$ cat config.mk
export PLATFORM = asap7
export DESIGN_NAME = uart_pixel_rx
export DESIGN_NICKNAME = d
export VERILOG_FILES = /design/src/rtl/uart_pixel_rx.sv
export SDC_FILE = /design/constraint.sdc
export NUM_CORES = 1
export LEC_CHECK = 0
export BUFFER_PORTS_ARGS = -buffer_cell BUFx4_ASAP7_75t_R
export CORE_MARGIN = 3
export CORE_UTILIZATION = 41
export CORNER = TC
export DETAILED_ROUTE_END_ITERATION = 8
export SYNTH_ARGS = -nofsm -noshare
export SYNTH_HDL_FRONTEND = slang
export SYNTH_SLANG_ARGS = --single-unit
$ cat constraint.sdc
# times in ps, capacitances in fF
create_clock -name sys_clk -period 450 [get_ports sys_clk]
set_input_delay 135 -clock sys_clk [delete_from_list [all_inputs] [get_ports sys_clk]]
set_output_delay 135 -clock sys_clk [all_outputs]
set_load 1 [all_outputs]
$ cat src/rtl/uart_pixel_rx.sv
// rtl/uart_pixel_rx.sv - mid-bit majority-vote UART receiver that packs characters into pixels
// Optional parity bit after the data bits is enabled by defining UART_PARITY_EN.
module uart_pixel_rx #(
  parameter int CLK_FREQ         = 50_000_000,
  parameter int BAUD_RATE        = 9600,
  parameter int DATA_BITS        = 8,
  parameter int BYTES_PER_PIXEL  = 1,
  parameter int PIXELS_PER_FRAME = 16384,
  parameter int GAP_TIMEOUT_BITS = 20,
  parameter int PARITY_ODD       = 0
) (
  input  logic                                 sys_clk,
  input  logic                                 sys_rst,
  input  logic                                 rx,
  output logic [DATA_BITS-1:0]                 byte_data,
  output logic                                 byte_vld,
  output logic                                 frame_err,
  output logic                                 parity_err,
  output logic [BYTES_PER_PIXEL*DATA_BITS-1:0] pix_data,
  output logic                                 pix_vld,
  output logic [$clog2(PIXELS_PER_FRAME)-1:0]  pix_cnt,
  output logic                                 frame_done
);
  localparam int BIT_CNT = CLK_FREQ / BAUD_RATE;
  localparam int CW      = $clog2(BIT_CNT + 1);
  localparam int PW      = BYTES_PER_PIXEL * DATA_BITS;
  localparam int PCW     = $clog2(PIXELS_PER_FRAME);
  localparam int BW      = (BYTES_PER_PIXEL > 1) ? $clog2(BYTES_PER_PIXEL) : 1;
  localparam int GAP_CYC = GAP_TIMEOUT_BITS * BIT_CNT;
  localparam int GW      = $clog2(GAP_CYC + 1);

  localparam logic [CW-1:0]  SAMP_A  = CW'(BIT_CNT / 2 - 1);
  localparam logic [CW-1:0]  SAMP_B  = CW'(BIT_CNT / 2);
  localparam logic [CW-1:0]  SAMP_C  = CW'(BIT_CNT / 2 + 1);
  localparam logic [CW-1:0]  BC_M1   = CW'(BIT_CNT - 1);
  localparam logic [CW-1:0]  CNT_ONE = CW'(1);
  localparam logic [2:0]     DB_M1   = 3'(DATA_BITS - 1);
  localparam logic [BW-1:0]  BPP_M1  = BW'(BYTES_PER_PIXEL - 1);
  localparam logic [PCW-1:0] PPF_M1  = PCW'(PIXELS_PER_FRAME - 1);
  localparam logic [GW-1:0]  GAP_M1  = GW'(GAP_CYC - 1);

  if (BIT_CNT < 8) begin : g_chk_bit_cnt
    $error("uart_pixel_rx: CLK_FREQ/BAUD_RATE must be at least 8");
  end
  if (DATA_BITS < 5 || DATA_BITS > 8) begin : g_chk_data_bits
    $error("uart_pixel_rx: DATA_BITS must be 5..8");
  end
  if (BYTES_PER_PIXEL < 1 || BYTES_PER_PIXEL > 4) begin : g_chk_bpp
    $error("uart_pixel_rx: BYTES_PER_PIXEL must be 1..4");
  end
  if (PARITY_ODD < 0 || PARITY_ODD > 1) begin : g_chk_parity
    $error("uart_pixel_rx: PARITY_ODD must be 0 or 1");
  end

  typedef enum logic [2:0] {
    IDLE,
    START,
    DATA,
`ifdef UART_PARITY_EN
    PARITY,
`endif
    STOP,
    WAIT_HIGH
  } state_t;

  state_t                 state_q, state_d;
  logic                   rx_meta_q, rx_meta_d;
  logic                   rx_sync_q, rx_sync_d;
  logic [CW-1:0]          cnt_q, cnt_d;
  logic [2:0]             bit_idx_q, bit_idx_d;
  logic                   s0_q, s0_d;
  logic                   s1_q, s1_d;
  logic [DATA_BITS-1:0]   shift_q, shift_d;
  logic [BW-1:0]          byte_idx_q, byte_idx_d;
  logic [GW-1:0]          gap_q, gap_d;
  logic [PCW-1:0]         pix_idx_q, pix_idx_d;
  logic [DATA_BITS-1:0]   byte_data_q, byte_data_d;
  logic                   byte_vld_q, byte_vld_d;
  logic                   frame_err_q, frame_err_d;
  logic [PW-1:0]          pix_data_q, pix_data_d;
  logic                   pix_vld_q, pix_vld_d;
  logic [PCW-1:0]         pix_cnt_q, pix_cnt_d;
  logic                   frame_done_q, frame_done_d;
  logic                   maj, vote_now, bit_end, good_char, par_bad;
  logic [PW-1:0]          pix_shift;

  // Third sample is taken live; the first two were latched on the preceding cycles.
  assign maj      = (s0_q & s1_q) | (s0_q & rx_sync_q) | (s1_q & rx_sync_q);
  assign vote_now = (cnt_q == SAMP_C);
  assign bit_end  = (cnt_q == BC_M1);

  if (BYTES_PER_PIXEL == 1) begin : g_pix1
    assign pix_shift = shift_q;
  end else begin : g_pixn
    assign pix_shift = {pix_data_q[PW-DATA_BITS-1:0], shift_q};
  end

`ifdef UART_PARITY_EN
  logic par_bad_q, par_bad_d;
  logic parity_err_q, parity_err_d;
  assign par_bad    = par_bad_q;
  assign parity_err = parity_err_q;
`else
  assign par_bad    = 1'b0;
  assign parity_err = 1'b0;
`endif

  always_comb begin
    rx_meta_d    = rx;
    rx_sync_d    = rx_meta_q;
    state_d      = state_q;
    cnt_d        = bit_end ? '0 : cnt_q + 1'b1;
    bit_idx_d    = bit_idx_q;
    s0_d         = (cnt_q == SAMP_A) ? rx_sync_q : s0_q;
    s1_d         = (cnt_q == SAMP_B) ? rx_sync_q : s1_q;
    shift_d      = shift_q;
    byte_idx_d   = byte_idx_q;
    gap_d        = '0;
    pix_idx_d    = pix_idx_q;
    byte_data_d  = byte_data_q;
    byte_vld_d   = 1'b0;
    frame_err_d  = 1'b0;
    pix_data_d   = pix_data_q;
    pix_vld_d    = 1'b0;
    pix_cnt_d    = pix_cnt_q;
    frame_done_d = 1'b0;
    good_char    = 1'b0;
`ifdef UART_PARITY_EN
    par_bad_d    = par_bad_q;
    parity_err_d = 1'b0;
`endif

    case (state_q)
      IDLE: begin
        // The detecting sample is sample 0 of the start bit.
        cnt_d = rx_sync_q ? '0 : CNT_ONE;
        if (!rx_sync_q) state_d = START;
      end
      START: begin
        if (vote_now && maj) begin
          state_d = IDLE;
        end else if (bit_end) begin
          state_d   = DATA;
          bit_idx_d = '0;
        end
      end
      DATA: begin
        if (vote_now) shift_d = {maj, shift_q[DATA_BITS-1:1]};
        if (bit_end) begin
          if (bit_idx_q == DB_M1) begin
`ifdef UART_PARITY_EN
            state_d = PARITY;
`else
            state_d = STOP;
`endif
          end else begin
            bit_idx_d = bit_idx_q + 1'b1;
          end
        end
      end
`ifdef UART_PARITY_EN
      PARITY: begin
        if (vote_now) par_bad_d = (^shift_q) ^ maj ^ (PARITY_ODD != 0);
        if (bit_end) state_d = STOP;
      end
`endif
      STOP: begin
        if (vote_now) begin
          if (maj) begin
            byte_vld_d  = 1'b1;
            byte_data_d = shift_q;
            good_char   = ~par_bad;
            state_d     = IDLE;
`ifdef UART_PARITY_EN
            parity_err_d = par_bad_q;
`endif
          end else begin
            frame_err_d = 1'b1;
            state_d     = WAIT_HIGH;
            cnt_d       = '0;
          end
        end
      end
      WAIT_HIGH: begin
        if (!rx_sync_q) begin
          cnt_d = '0;
        end else if (cnt_q == BC_M1) begin
          cnt_d   = '0;
          state_d = IDLE;
        end else begin
          cnt_d = cnt_q + 1'b1;
        end
      end
      default: state_d = IDLE;
    endcase

    // A partial pixel left idle too long is dropped so the next pixel starts aligned.
    if (state_q == IDLE && byte_idx_q != '0) begin
      if (gap_q == GAP_M1) byte_idx_d = '0;
      else                 gap_d      = gap_q + 1'b1;
    end

    if (good_char) begin
      pix_data_d = pix_shift;
      if (byte_idx_q == BPP_M1) begin
        pix_vld_d    = 1'b1;
        pix_cnt_d    = pix_idx_q;
        frame_done_d = (pix_idx_q == PPF_M1);
        pix_idx_d    = (pix_idx_q == PPF_M1) ? '0 : pix_idx_q + 1'b1;
        byte_idx_d   = '0;
      end else begin
        byte_idx_d = byte_idx_q + 1'b1;
      end
    end
  end

  always_ff @(posedge sys_clk) begin
    if (sys_rst) begin
      state_q      <= IDLE;
      rx_meta_q    <= 1'b1;
      rx_sync_q    <= 1'b1;
      cnt_q        <= '0;
      bit_idx_q    <= '0;
      s0_q         <= 1'b1;
      s1_q         <= 1'b1;
      shift_q      <= '0;
      byte_idx_q   <= '0;
      gap_q        <= '0;
      pix_idx_q    <= '0;
      byte_data_q  <= '0;
      byte_vld_q   <= 1'b0;
      frame_err_q  <= 1'b0;
      pix_data_q   <= '0;
      pix_vld_q    <= 1'b0;
      pix_cnt_q    <= '0;
      frame_done_q <= 1'b0;
`ifdef UART_PARITY_EN
      par_bad_q    <= 1'b0;
      parity_err_q <= 1'b0;
`endif
    end else begin
      state_q      <= state_d;
      rx_meta_q    <= rx_meta_d;
      rx_sync_q    <= rx_sync_d;
      cnt_q        <= cnt_d;
      bit_idx_q    <= bit_idx_d;
      s0_q         <= s0_d;
      s1_q         <= s1_d;
      shift_q      <= shift_d;
      byte_idx_q   <= byte_idx_d;
      gap_q        <= gap_d;
      pix_idx_q    <= pix_idx_d;
      byte_data_q  <= byte_data_d;
      byte_vld_q   <= byte_vld_d;
      frame_err_q  <= frame_err_d;
      pix_data_q   <= pix_data_d;
      pix_vld_q    <= pix_vld_d;
      pix_cnt_q    <= pix_cnt_d;
      frame_done_q <= frame_done_d;
`ifdef UART_PARITY_EN
      par_bad_q    <= par_bad_d;
      parity_err_q <= parity_err_d;
`endif
    end
  end

  assign byte_data  = byte_data_q;
  assign byte_vld   = byte_vld_q;
  assign frame_err  = frame_err_q;
  assign pix_data   = pix_data_q;
  assign pix_vld    = pix_vld_q;
  assign pix_cnt    = pix_cnt_q;
  assign frame_done = frame_done_q;

endmodule

$ cat asap7_excerpts/config.mk
# Excerpt of asap7/config.mk
# The design's config.mk overrides what is set with ?=.
export DONT_USE_CELLS          = *x1p*_ASAP7* *xp*_ASAP7*
export DONT_USE_CELLS          += SDF* ICG*
export IO_PLACER_H             ?= M4
export IO_PLACER_V             ?= M5
export PLACE_DENSITY ?= 0.60
export MIN_ROUTING_LAYER       ?= M2
export MIN_CLK_ROUTING_LAYER   ?= M4
export MAX_ROUTING_LAYER       ?= M7
$ cat asap7_excerpts/tech.lef
# Excerpt of asap7/lef/asap7_tech_1x_201209.lef
LAYER M2
  TYPE ROUTING ;
  DIRECTION HORIZONTAL ;
  WIDTH 0.018 ;
  PITCH 0.045 0.036 ;
END M2
LAYER M3
  TYPE ROUTING ;
  DIRECTION VERTICAL ;
  PITCH 0.036 ;
  WIDTH 0.018 ;
END M3
LAYER M4
  TYPE ROUTING ;
  DIRECTION HORIZONTAL ;
  PITCH 0.048 ;
  WIDTH 0.024 ;
END M4
LAYER M5
  TYPE ROUTING ;
  DIRECTION VERTICAL ;
  PITCH 0.048 ;
  WIDTH 0.024 ;
END M5
LAYER M6
  TYPE ROUTING ;
  DIRECTION HORIZONTAL ;
  PITCH 0.064 ;
  WIDTH 0.032 ;
END M6
LAYER M7
  TYPE ROUTING ;
  DIRECTION VERTICAL ;
  PITCH 0.064 ;
  WIDTH 0.032 ;
  TYPE ROUTING ;
  DIRECTION VERTICAL ;
END M7
# Excerpt of asap7/lef/asap7sc7p5t_28_R_1x_220121a.lef
SITE asap7sc7p5t
  CLASS CORE ;
  SIZE 0.054 BY 0.270 ;
END asap7sc7p5t
$ cat asap7_excerpts/setRC.tcl
# Excerpt of asap7/setRC.tcl
# kohm/um and fF/um, for estimates until the routed wires are extracted.
set_layer_rc -layer M2 -resistance 4.62311E-02 -capacitance 1.84542E-01
set_layer_rc -layer M3 -resistance 3.63251E-02 -capacitance 1.53955E-01
set_layer_rc -layer M4 -resistance 2.03083E-02 -capacitance 1.89434E-01
set_layer_rc -layer M5 -resistance 1.93005E-02 -capacitance 1.71593E-01
set_layer_rc -layer M6 -resistance 1.18619E-02 -capacitance 1.76146E-01
set_layer_rc -layer M7 -resistance 1.25311E-02 -capacitance 1.47030E-01
set_wire_rc -signal -resistance 3.23151E-02 -capacitance 1.73323E-01
set_wire_rc -clock -resistance 5.13971E-02 -capacitance 1.44549E-01
$ cat asap7_excerpts/cells.lib
/* An excerpt, not the whole library; the values are those that the flow read. Cells: for some kinds
   of gate, the type with the most total area after synthesis of run 1. Some cells of the worst
   setup path after layout of run 1 are included. Some of that path's arcs have their delay table,
   in full. The other tables are samples, cut to their first index points. All files have the units
   and conditions of the first. Everything else is left out. */
/* asap7/lib/NLDM/asap7sc7p5t_INVBUF_RVT_TT_nldm_220122.lib.gz */
library (asap7sc7p5t_INVBUF_RVT_TT_nldm_211120) {
  delay_model : table_lookup;
  capacitive_load_unit (1,ff);
  leakage_power_unit : "1pW";
  time_unit : "1ps";
  voltage_unit : "1V";
  input_threshold_pct_fall : 50;
  input_threshold_pct_rise : 50;
  nom_temperature : 25;
  nom_voltage : 0.7;
  output_threshold_pct_fall : 50;
  output_threshold_pct_rise : 50;
  slew_lower_threshold_pct_fall : 10;
  slew_lower_threshold_pct_rise : 10;
  slew_upper_threshold_pct_fall : 90;
  slew_upper_threshold_pct_rise : 90;
  operating_conditions (PVT_0P7V_25C) {
    process : 1;
    temperature : 25;
    voltage : 0.7;
  }
  lu_table_template (delay_template_7x7_x1) {
    variable_1 : input_net_transition;
    variable_2 : total_output_net_capacitance;
  }
  cell (BUFx6f_ASAP7_75t_R) {
    area : 0.1458;
    pin (Y) {
      direction : output;
      function : "A";
      timing () {
        related_pin : "A";
        timing_sense : positive_unate;
        timing_type : combinational;
        cell_fall (delay_template_7x7_x1) {
          index_1 ("5, 10, 20, 40, 80, 160, 320");
          index_2 ("2.88, 5.76, 11.52, 23.04, 46.08, 92.16, 184.32");
          values ( \
            "15.8558, 18.1043, 21.8641, 28.5753, 41.4033, 66.7055, 117.228", \
            "17.6858, 19.9362, 23.7036, 30.4251, 43.2495, 68.5685, 119.083", \
            "21.2604, 23.4789, 27.2467, 33.9522, 46.7578, 72.028, 122.543", \
            "27.2737, 29.6023, 33.501, 40.2615, 53.0502, 78.4474, 128.971", \
            "35.5785, 38.1133, 42.1747, 49.1103, 61.9839, 87.2891, 137.748", \
            "46.8189, 49.6562, 54.0969, 61.3466, 74.2953, 99.6163, 150.213", \
            "62.2754, 65.5446, 70.569, 78.3292, 91.6669, 116.761, 167" \
          );
        }
      }
    }
    pin (A) {
      direction : input;
      capacitance : 1.20287;
      rise_capacitance : 1.20169;
      fall_capacitance : 1.20287;
    }
  }
  cell (INVx1_ASAP7_75t_R) {
    area : 0.04374;
    leakage_power () {
      value : 51.1588;
    }
    pin (Y) {
      direction : output;
      function : "!A";
    }
    pin (A) {
      direction : input;
      capacitance : 0.619928;
      rise_capacitance : 0.619928;
      fall_capacitance : 0.619647;
    }
  }
}
/* asap7/lib/NLDM/asap7sc7p5t_OA_RVT_TT_nldm_211120.lib.gz */
library (asap7sc7p5t_OA_RVT_TT_nldm_211120) {
  power_lut_template (power_template_7x7_x1) {
    variable_1 : input_transition_time;
    variable_2 : total_output_net_capacitance;
  }
  cell (OA211x2_ASAP7_75t_R) {
    area : 0.11664;
    leakage_power () {
      value : 158.446;
    }
    pin (Y) {
      direction : output;
      function : "(A1 * B * C) + (A2 * B * C)";
      internal_power () {
        related_pin : "C";
        when : "(!A1 * A2 * B)";
        rise_power (power_template_7x7_x1) {
          index_1 ("5, 10, 20");
          index_2 ("1.44, 2.88, 5.76");
          values ( \
            "0.182451, 0.188444, 0.196101", \
            "0.18054, 0.186668, 0.194851", \
            "0.179179, 0.184837, 0.192528" \
          );
        }
      }
    }
    pin (A1) {
      direction : input;
      capacitance : 0.488092;
      rise_capacitance : 0.483123;
      fall_capacitance : 0.488092;
    }
    pin (A2) {
      direction : input;
      capacitance : 0.516908;
      rise_capacitance : 0.516651;
      fall_capacitance : 0.516908;
    }
    pin (B) {
      direction : input;
      capacitance : 0.393812;
      rise_capacitance : 0.393812;
      fall_capacitance : 0.387549;
    }
    pin (C) {
      direction : input;
      capacitance : 0.404454;
      rise_capacitance : 0.404454;
      fall_capacitance : 0.395856;
    }
  }
}
/* asap7/lib/NLDM/asap7sc7p5t_SEQ_RVT_TT_nldm_220123.lib */
library (asap7sc7p5t_SEQ_RVT_TT_nldm_220123) {
  lu_table_template (delay_template_7x7) {
    variable_1 : input_net_transition;
    variable_2 : total_output_net_capacitance;
  }
  power_lut_template (passive_power_template_7x1) {
    variable_1 : input_transition_time;
  }
  cell (DFFHQNx1_ASAP7_75t_R) {
    area : 0.2916;
    leakage_power () {
      value : 229.737;
    }
    pin (QN) {
      direction : output;
      function : "IQN";
      timing () {
        related_pin : "CLK";
        timing_sense : non_unate;
        timing_type : rising_edge;
        cell_rise (delay_template_7x7) {
          index_1 ("5, 10, 20, 40, 80, 160, 320");
          index_2 ("0.72, 1.44, 2.88, 5.76, 11.52, 23.04, 46.08");
          values ( \
            "46.8856, 51.7585, 59.6949, 73.0025, 96.6372, 142.289, 233.065", \
            "48.6113, 53.4897, 61.4278, 74.7336, 98.3684, 144.016, 234.801", \
            "51.8696, 56.7494, 64.6866, 77.9935, 101.628, 147.28, 238.056", \
            "57.2704, 62.1524, 70.0953, 83.3979, 107.046, 152.682, 243.462", \
            "64.7174, 69.5804, 77.5282, 90.8352, 114.478, 160.117, 250.894", \
            "74.8327, 79.7006, 87.6505, 100.964, 124.6, 170.263, 261.046", \
            "88.0252, 92.9301, 100.866, 114.184, 137.832, 183.475, 274.383" \
          );
        }
      }
    }
    pin (CLK) {
      direction : input;
      capacitance : 0.474736;
      rise_capacitance : 0.474467;
      fall_capacitance : 0.474736;
      internal_power () {
        when : "(!D * !QN)";
        fall_power (passive_power_template_7x1) {
          index_1 ("5, 10, 20");
          values ( \
            "0.573837, 0.570405, 0.564506" \
          );
        }
      }
    }
    pin (D) {
      direction : input;
      capacitance : 0.558822;
      rise_capacitance : 0.558822;
      fall_capacitance : 0.555706;
    }
    ff (IQN,IQNN) {
      clocked_on : "CLK";
      next_state : "!D";
    }
  }
}
/* asap7/lib/NLDM/asap7sc7p5t_SIMPLE_RVT_TT_nldm_211120.lib.gz */
library (asap7sc7p5t_SIMPLE_RVT_TT_nldm_211120) {
  lu_table_template (delay_template_7x7_x1) {
    variable_1 : input_net_transition;
    variable_2 : total_output_net_capacitance;
  }
  cell (NAND2x1_ASAP7_75t_R) {
    area : 0.08748;
    leakage_power () {
      value : 91.2355;
    }
    pin (Y) {
      direction : output;
      function : "(!A) + (!B)";
    }
    pin (A) {
      direction : input;
      capacitance : 0.990183;
      rise_capacitance : 0.990183;
      fall_capacitance : 0.953971;
    }
    pin (B) {
      direction : input;
      capacitance : 0.990331;
      rise_capacitance : 0.988843;
      fall_capacitance : 0.990331;
    }
  }
  cell (OR3x1_ASAP7_75t_R) {
    area : 0.08748;
    pin (Y) {
      direction : output;
      function : "(A) + (B) + (C)";
      timing () {
        related_pin : "A";
        timing_sense : positive_unate;
        timing_type : combinational;
        cell_fall (delay_template_7x7_x1) {
          index_1 ("5, 10, 20, 40, 80, 160, 320");
          index_2 ("0.72, 1.44, 2.88, 5.76, 11.52, 23.04, 46.08");
          values ( \
            "25.7458, 29.3404, 35.2803, 45.5561, 64.7056, 102.143, 176.808", \
            "26.7856, 30.3813, 36.3023, 46.604, 65.7187, 103.179, 177.828", \
            "29.6559, 33.2429, 39.1567, 49.4658, 68.614, 106.062, 180.722", \
            "35.1281, 38.7962, 44.7739, 55.0552, 74.2353, 111.694, 186.353", \
            "43.2963, 47.0516, 53.1983, 63.8639, 83.2008, 120.714, 195.362", \
            "55.0486, 59.0514, 65.3853, 75.8466, 95.5756, 133.269, 208.129", \
            "72.1277, 76.5694, 83.3569, 94.335, 113.851, 151.605, 226.904" \
          );
        }
      }
    }
    pin (A) {
      direction : input;
      capacitance : 0.591509;
      rise_capacitance : 0.591509;
      fall_capacitance : 0.589412;
    }
    pin (B) {
      direction : input;
      capacitance : 0.553062;
      rise_capacitance : 0.541743;
      fall_capacitance : 0.553062;
    }
    pin (C) {
      direction : input;
      capacitance : 0.553348;
      rise_capacitance : 0.540973;
      fall_capacitance : 0.553348;
    }
  }
}
; Word-level counts from Yosys, hierarchy flattened
; Cells that the tools add are included.
[word_totals]
input_bits = 3
reg_bits = 97
wordCells = 100
output_inout_bits = 35
[classes]
reduce_logical = 16
eq_ne = 21
addsub = 5
bitwise = 10
muxes = 30
[op_table]
columns = cell, n
row1 = two-way mux 13 bit, 4
row2 = equality test 13 x 12 -> 1 bit (second input constant), 3
row3 = one-hot mux 13 bit (3 select lines), 1
row4 = two-way mux 3 bit, 12
row5 = != test 2 bit (second input constant), 9
row6 = adder 17 x 1 -> 17 bit (second input constant), 1
row7 = equality test 17 bit (second input constant), 1
row8 = one-hot mux 3 bit (5 select lines), 1
row9 = adder 14 x 1 -> 14 bit (second input constant), 1
row10 = equality test 14 bit (second input constant), 1
row11 = two-way mux 14 bit, 1
row12 = adder 13 x 1 -> 13 bit (second input constant), 1
row13 = equality test 13 bit (second input constant), 1
row14 = two-way mux 1 bit, 10
row15 = OR reduction 3 bit, 3
row16 = AND reduction 7 bit, 1
row17 = equality test 3 x 2 -> 1 bit (second input constant), 2
row18 = equality test 3 bit (second input constant), 2
row19 = one-hot mux 3 bit (2 select lines), 1
row20 = AND reduction 2 bit, 3
row21 = nonzero test 2 bit, 3
row22 = NOT 1 bit, 5
row23 = AND reduction 5 bit, 1
row24 = adder 3 x 1 -> 3 bit (second input constant), 1
row25 = 9 further kinds, 13

; Depth between registers and ports, before layout
; Gate-level depths: netlist of run 1.
[depth]
depth_word = 8
mapped_depth = 8
ltp_nobuf = 6

; Worst setup path before layout of run 1
; OpenSTA, ideal clock, no wires.
[synth_path]
kind = flip-flop to flip-flop
start = reg state_q[2]
end = reg frame_done_q, in the netlist frame_done
stages_incl_launch_ff = 7
t_arrival_ps = 308.0
period_less_slack_ps = 329.4
required_ps = 428.7
path_buffers = 0
setup_time_ps = 21.3
path_slack_ps = 120.6
path_cell_list = DFFHQNx1 INVx1 OR3x1 OR5x1 OR5x1 OR3x1 NOR3x1
[synth_between]
elab_chain_cells = 4
[synth_rtl]
columns = element, line
row1 = start: declaration, 66  ; state_t state_q, state_d;
row2 = start signal: assignment, 242  ; state_q <= state_d;
row3 = equality test 3 x 2 -> 1 bit, 133  ; case (state_q)
row4 = two-way mux 1 bit, --
row5 = NOT 1 bit (no line), --
row6 = OR reduction 3 bit (no line), --
row7 = end signal: assignment, 259  ; frame_done_q <= frame_done_d;
row8 = end: declaration, 83  ; logic frame_done_q, frame_done_d;
; Every way passes these cells.
; A chain may end at the register's enable or synchronous reset.

; Worst setup path in the final report of run 1
[layout_path]
start = reg state_q[2]
end = reg pix_idx_q[4]
[layout_between]
elab_chain_cells = 3
[layout_rtl]
columns = element, line
row1 = equality test 3 x 2 -> 1 bit, 133
row2 = two-way mux 1 bit, --
row3 = AND reduction 2 bit (no line), --
row4 = end signal: assignment, 252  ; pix_idx_q <= pix_idx_d;
row5 = end: declaration, 76  ; logic [PCW-1:0] pix_idx_q, pix_idx_d;
; Every way passes these cells.

; The excerpt's cells in the synthesized netlist of run 1
[synth_cell_usage]
columns = cell, n, area_um2
row1 = DFFHQNx1, 71, 20.704
row2 = OA211x2, 31, 3.616
row3 = NAND2x1, 36, 3.149
row4 = INVx1, 70, 3.062
row5 = OR3x1, 11, 0.962
row6 = other types (26), 164, 16.767
row7 = total, 383, 48.260

; Worst setup path after layout of run 1, arc by arc
; With extracted wires. A load is pins plus wire; the timer also models wire resistance, so a delay can differ from the table's value at that load.
[layout_launch]
kind = flip-flop to flip-flop
launch_clock_arrival_ps = 60.8
[layout_path_arcs]
columns = cell, arc, edge_in_out, input_wire_delay_ps, input_transition_ps, fanout, output_load_fF, arc_delay_ps
row1 = DFFHQNx1, CLK to QN, rise to rise, 0.0, 22.7, 7, 5.47, 77.3
row2 = INVx1, A to Y, rise to fall, 0.2, 60.0, 3, 2.87, 28.8
row3 = OR3x1, A to Y, fall to fall, 0.1, 33.0, 4, 3.34, 44.3
row4 = OR5x1, D to Y, fall to fall, 0.3, 30.6, 3, 2.94, 61.5
row5 = BUFx6f, A to Y, fall to fall, 0.6, 32.8, 33, 27.69, 35.4
row6 = OR5x1, E to Y, fall to fall, 7.3, 46.9, 1, 1.00, 54.2
row7 = XNOR2x2, B to Y, fall to rise, 0.1, 18.4, 1, 0.54, 30.2
row8 = AND2x2, B to Y, rise to rise, 0.0, 8.7, 1, 0.77, 18.9
[layout_path_end]
t_arrival_ps = 419.9
required_ps = 501.5
path_slack_ps = 81.6

==> results of run 1 <==
per-layer routing:
metal / vias up / GRT usage [%]
M7: - / 0
M6: 0 / 0
M5: 0 / 1.14
M4: 24 / 1.42
M3: 124 / 6.00
M2: 1643 / 8.39
M1: 1295 / -
stage by stage:
| stage | power [mW] | setup slack (ps) | std cells | util [%] | hold slack [ps] |
|---|---|---|---|---|---|
| final | 0.353 | 81.6 | 490 | 47.7 | 43.1 |
| after global routing | 0.364 | 69.1 | 490 | 47.7 | 44.0 |
| after CTS | 0.356 | 84.8 | 490 | 47.7 | 43.0 |
| after detailed placement | 0.241 | 83.3 | 474 | 46.2 | 46.2 |
| after global placement | 0.241 | 90.9 | 474 | 46.2 | 46.2 |
| after floorplan | 0.239 | 121 | 383 | - | 45.7 |
cells by family (layout without fill, tap and decap cells):
kind of cell    after synthesis  in the layout  share of synthesized area, %
compound gates               70             70                          16.6
xor+xnor                     14             14                          4.77
buf+inv                      98            127                          10.7
flops                        71             71                          42.9
other cells                   1              1                        0.0906
simple gates                129            129                          24.9
worst max-delay path by stage:
stage	to	slack (ps)	cells after the start
detailed placement	pix_idx_q[4]	83	7
CTS	pix_idx_q[4]	85	7
global route	pix_idx_q[4]	69	7
floorplan	frame_done	121	6
finish	pix_idx_q[4]	82	7
global placement	pix_idx_q[4]	91	7
power groups by stage:
stage               Clock (mW)  Combinational [mW]  Sequential [mW]
finish                   0.120              0.0385            0.195
detailed placement           0              0.0384            0.203
CTS                      0.123              0.0385            0.195
floorplan                    0              0.0386            0.200
global route             0.128              0.0406            0.195
global placement             0              0.0383            0.203
worst max-delay path: stages, from the launching register on:
cell      delay (ps)
DFFHQNx1          77
INVx1             29
OR3x1             44
OR5x1             62
BUFx6f            35
OR5x1             54
XNOR2x2           30
AND2x2            19
cell usage in the layout, fill, tap and decap left out, types with 2 or more instances in the layout:
cell type,netlist,final
OR2x2,9,9
AOI211x1,2,2
XOR2x2,2,2
AND3x1,15,15
XNOR2x1,4,4
XNOR2x2,8,8
OA21x2,4,4
AOI21x1,3,3
NAND2x1,36,36
BUFx4,0,45
DFFHQNx1,71,71
INVx1,70,70
AOI22x1,3,3
OAI21x1,8,8
BUFx3,5,4
INVx3,0,5
OR5x1,9,9
NOR3x1,2,2
OR4x1,6,6
AND2x2,23,23
OA211x2,31,31
OR3x1,11,11
NOR2x1,9,9
AO21x1,15,15
AND5x1,6,6
AND4x1,2,2
sequential cells by signal (all words and copies together) (netlist names):
register and flops:
bit_idx_q 3, byte_data 8, byte_vld 1, cnt_q 13
frame_done 1, frame_err 1, pix_cnt 14, pix_idx_q 14
pix_shift 8, pix_vld 1, rx_meta_q 1, rx_sync_q 1
s0_q 1, s1_q 1, state_q 3
cells in the mapped netlist (3+ instances only):
library cell and count:
AND2x2 23, AND3x1 15, AND5x1 6, AO21x1 15, AOI21x1 3, AOI22x1 3, BUFx2 23, BUFx3 5
DFFHQNx1 71, INVx1 70, NAND2x1 36, NOR2x1 9, OA211x2 31, OA21x2 4, OAI21x1 8, OR2x2 9
OR3x1 11, OR4x1 6, OR5x1 9, XNOR2x1 4, XNOR2x2 8
final cells by class:
type                       instances  area [um2]
sequential                        71        20.7
multi-input combinational        213        22.3
clock buffer                      11        1.24
fill                             597        59.5
inverter                          70        3.06
timing repair buffer              41        4.17
clock inverter                     5       0.365
tap                               78        2.27
tie                                1      0.0437
==> run summary, run 1 <==
The clock buffer count from CTS is 9. The detailed router's first-iteration violation count came out at 133. The clock sink count is 71. The relative contribution of sequential cells to total power is 55.2%. The final hold violation count came out at 0. The maximum achievable frequency is 2710 MHz. The via density per instance came out at 6.30.

The worst setup path is launched from a flip-flop. The type of the worst setup path is reg2reg. The most critical setup path has its startpoint at state_q[2]. At the end of the flow, the number of nets in the layout was 410.

Of the post-synthesis cell area, the dominant cell type holds 42.9%. The placed cell area is 52.6 um2. The max-slew violation count was 0. The power density over cell area is 6510 nW/um2.

The total net switching power came out at 92.5 uW. The flow ran to the end, and the final reports show no timing, DRC or antenna violations. The total routed wire length on the M2 layer came out at 364 um.

The cell-internal power came out at 260 uW. The max capacitance violation total came out at 0. The part of the total power dissipated in combinational logic is 10.9%. The minimum clock period is 368 ps.

The total half-perimeter wirelength after legalization and detailed placement is 595 um. The arrival time of the worst setup path is 420 ps. In this run the static leakage power is 55.2 nW. In this run the critical register-to-register path is captured at pix_idx_q[4].

The overflow left after global routing is 0. The worst register-to-register path has a depth of 7. After detailed routing, no signal wire sits above M5.

The global-route wire length before repair is 1310 um. The summed negative setup slack over all endpoints came out at 0 ps. The die span in x is 16.8 um. The gate count after technology mapping is 383. The clock share of power came out at 33.9%. The total non-filler cell area in the finished layout came out at 54.2 um2. For the worst-skew pair, the clock arrives at the later sink with an insertion delay of 63 ps. Among all flip-flop cells after synthesis, the most frequent one is DFFHQNx1. The worst ir drop on vdd is 2.23 mV.

The critical path required time came out at 501 ps. The placement row count is 39. The count of cells along the worst hold path came out at 1. The biggest area consumer among synthesized cells is DFFHQNx1. Buffers placed on the I/O ports in this run total 36. The startpoint identified for the worst hold timing path is rx_meta_q.

CTS built an H-tree with a depth of 3. After detailed routing, the M4 layer carries 64 um of wire. The initial utilization of the core area, before any placement, comes to 42.4%. The overall global routing resource usage is 3.47%. The number of setup buffers added after CTS is 0. Of the total power, the share spent switching nets is 26.2%. The number of different library cells in the post-synthesis netlist came out at 31. Headroom to the max-slew limit came out at 57.7%. The count of inserted antenna diode cells came out at 0. The number of design rule violations left after detail routing came out at 0. The quantity of gates resized following cts came out at 0.

The region available for standard cell placement spans 114 um2. By area the synthesized netlist is led by DFFHQNx1 43%, OA211x2 7.5%, NAND2x1 6.5%, INVx1 6.3%, AND2x2 4.2%. The worst hold endpoint is rx_sync_q. The hold-fix buffer count after cts came out at 0. The boundary pin count came out at 38.

The maximum number of pins on one net before global-route repair came out at 34. The number of warnings reported in the yosys synthesis log came out at 1. The clock tree buffer depth came out at 2. The min-delay analysis places its worst path in the category reg2reg.

The routed length per instance came out at 1.63 um. The final period utilization is 81.9%. The clock-pin slew reported for the worst setup and hold paths after clock tree synthesis came out at 23 ps. Clock skew on the completed layout was measured at 4.72 ps.

In this run the remaining antenna-violating nets after routing total 0. The number of optimization iterations in the first detailed-route pass came out at 4. The proportion of layout cells with a drive suffix above 1 is 33.3%.

The slew at the pin closest to its max-slew limit is 135 ps. The floorplan step defined a die boundary enclosing 284 um2. After synthesis the cells add up to 48.3 um2. The sum of M3 wire segment lengths after detailed routing is 356 um. The sequential area share after synthesis came out at 42.9%. The fraction of registers with async set/reset is 0%. Setup violations remaining at the end of the flow were counted as 0. The launching point of the worst reg2reg path is state_q[2]. The tree is rooted in a BUFx4. STA classifies the critical path endpoint as a flip-flop. The placer's final routability congestion estimate is 0.520. The via count of the first global-routing pass is 2,774. The synthesized net count came out at 386. The register-to-register setup slack is 82 ps.

Along the worst path, the maximum fanout reaches 33. The chip height is 16.8 um. Setup repair after global routing left no endpoint under its margin.

The layout overhead on the synthesized area is 12.3%. The CTS tree is built. The total wire length is 801 um.

The overall via count from detail_route is 3,086. In this run the mean area of a mapped cell was 0.126 um2. The register bit count reported by yosys is 71.
(Power assumes the default switching activity.)
==> inputs of run 2 (changes only) <==
Clock period 450 ps to 345 ps, I/O delays scaled along.
==> run summary, run 2 (synthesized netlist as in run 1, its figures left out) <==
The placement row count was 39 (unchanged). The clock-pin slew reported for the worst setup and hold paths after clock tree synthesis is 22 ps (about the same). The relative slew slack was 57.9% (+0.25 points). The critical path is of the reg2reg type. The setup fix buffers added after clock tree synthesis is 0 (unchanged). The routed length per instance was 1.64 um (+0.52%). The worst setup path is captured at a flip-flop. The max capacitance violation total is 0 (unchanged). The total wire length was 815 um (+1.7%). The count of buffers from port buffering came out at 36 (unchanged).

The final number of setup-violating endpoints came out at 0 (unchanged). The chip height was 16.8 um (unchanged). The placer's final routability congestion estimate came out at 0.545 (+4.8%). The die span in x came out at 16.8 um (unchanged). The summed negative setup slack over all endpoints is 0 ps (unchanged). Setup repair after global routing left no endpoint under its margin. The register-to-register setup slack came out at 18 ps (-63 ps). The static leakage is 57.0 nW (+3.2%). The final period utilization came out at 94.7% (+13 points). The power density over cell area is 8460 nW/um2 (+30%). The placed cell area came out at 53.3 um2 (+1.4%). The number of antenna-violating nets in the routed design is 0 (unchanged).

The smallest hold slack is 43.7 ps (+0.651 ps). The overall global routing resource usage came to 3.54% (+0.072 points). The critical path required time came to 395 ps (-107 ps). The layout overhead on the synthesized area is 13.7%. The insertion delay of the later-clocked pin in the worst-skew pair was 62 ps (about the same). The global-route wire length before repair is 1340 um (+2.5%). The final critical-path setup slack was 18.4 ps (-63.1 ps). The most critical setup path has its startpoint at cnt_q[1]. The depth of the CTS H-tree came out at 3 (unchanged). The clock tree buffer depth is 2 (unchanged).

The overflow left after global routing came out at 0 (unchanged). The final core utilization is 48.3% (+0.62 points). The maximum number of pins on one net before global-route repair is 51 (+50%). The via density per instance came out at 6.11 (-3.0%). The number of optimization iterations in the first detailed-route pass came to 3 (-1). The kind of path behind the tightest hold check is reg2reg.

The flow ran to the end, and the final reports show no timing, DRC or antenna violations. In this run the most critical hold path is launched from rx_meta_q. The max-slew violation count came to 0 (unchanged). The starting utilization of the core area came out at 42.4% (unchanged).

The maximum achievable frequency came out at 3060 MHz (+13%). The proportion of layout cells with a drive suffix above 1 is 34.2% (+0.96 points). The boundary pin count came out at 38 (unchanged).

The via count of the first global-routing pass is 2,922 (+5.3%). The worst setup path is launched from a flip-flop. The quantity of gates resized following cts is 0 (unchanged). The final layout net count came out at 418 (+2.0%). The detailed router's first-iteration violation count is 103 (-23%).

The clock buffer count from CTS was 9 (unchanged). Clock tree synthesis selected as its root buffer the cell BUFx4. The final hold violation count is 0 (unchanged).

The worst ir drop on vdd is 3.50 mV (+57%). The arrival time of the worst setup path came out at 376 ps (-44 ps). The hold-fix buffer count after cts came out at 0 (unchanged). The count of inserted antenna diode cells is 0 (unchanged). The CTS tree is built. The total half-perimeter wirelength after legalization and detailed placement came out at 601 um (+0.89%). The slew at the pin closest to its max-slew limit was 135 ps (-0.797 ps). The worst slack after detailed placement is 17.9 ps (-65.3 ps). The overall via count from detail_route was 3,030 (-1.8%). The minimum clock period came out at 327 ps (-41.9 ps). The clock sink count was 71 (unchanged). The most common cell after layout, fill and taps aside is DFFHQNx1. The die outline area is 284 um2 (unchanged). The total core area came to 114 um2 (unchanged). Leaving out fill and tap cells, the most frequent cells in the layout are 71 x DFFHQNx1, 70 x INVx1, 45 x BUFx4. The startpoint identified for the worst register-to-register timing path is cnt_q[1]. The largest fanout on the critical path came out at 21 (-36%). The total non-filler cell area in the finished layout came out at 54.9 um2 (+1.3%). The number of design rule violations left after detail routing is 0 (unchanged). The post-route clock skew was 3.89 ps (-0.830 ps).
==> run 2: cell types whose count changed in the layout (fill, tap and decap cells not counted), sizes merged <==
cell  delta
BUF     +11
INV      -5
==> run 2: report_power, final <==
part | switching, mW | internal (mW)
Clock | 0.0778 | 0.0795
Combinational | 0.0308 | 0.0239
Sequential | 0.00391 | 0.248
Total | 0.112 | 0.352
==> run 2: worst paths after layout <==
path,end,depth (start not counted)
worst min-delay path,rx_sync_q,1
worst max-delay path,pix_idx_q[4],7
worst max register to register,pix_idx_q[4],7
worst min register to register,rx_sync_q,1
==> run 2: worst max-delay path: stages, from the launching register on <==
cell,delay [ps]
DFFHQNx1,76
INVx1,14
OR4x1,36
OR5x1,53
BUFx6f,31
OR5x1,51
XNOR2x2,30
AND2x2,19
==> run 2: metal layers <==
layer | wire (um) | GRT usage, %
M2 | 364 | 7.93
M3 | 368 | 6.55
M4 | 62 | 1.73
M5 | 20 | 1.05
M6 | 0 | 0
M7 | 0 | 0
==> run 2: stage by stage <==
step | total power [mW] | cells
2_1_floorplan | 0.312 | 383
4_1_cts | 0.467 | 496
6_report | 0.464 | 496
3_5_place_dp | 0.317 | 482
5_1_grt | 0.477 | 496
3_3_place_gp | 0.317 | 482
==> run 2: area by class of cell <==
class	count	area, um2
tap	78	2.27
sequential	71	20.7
fill	561	58.8
tie	1	0.0437
clock buffer	14	1.55
multi-input combinational	213	22.3
inverter	70	3.06
timing repair buffer	49	4.93
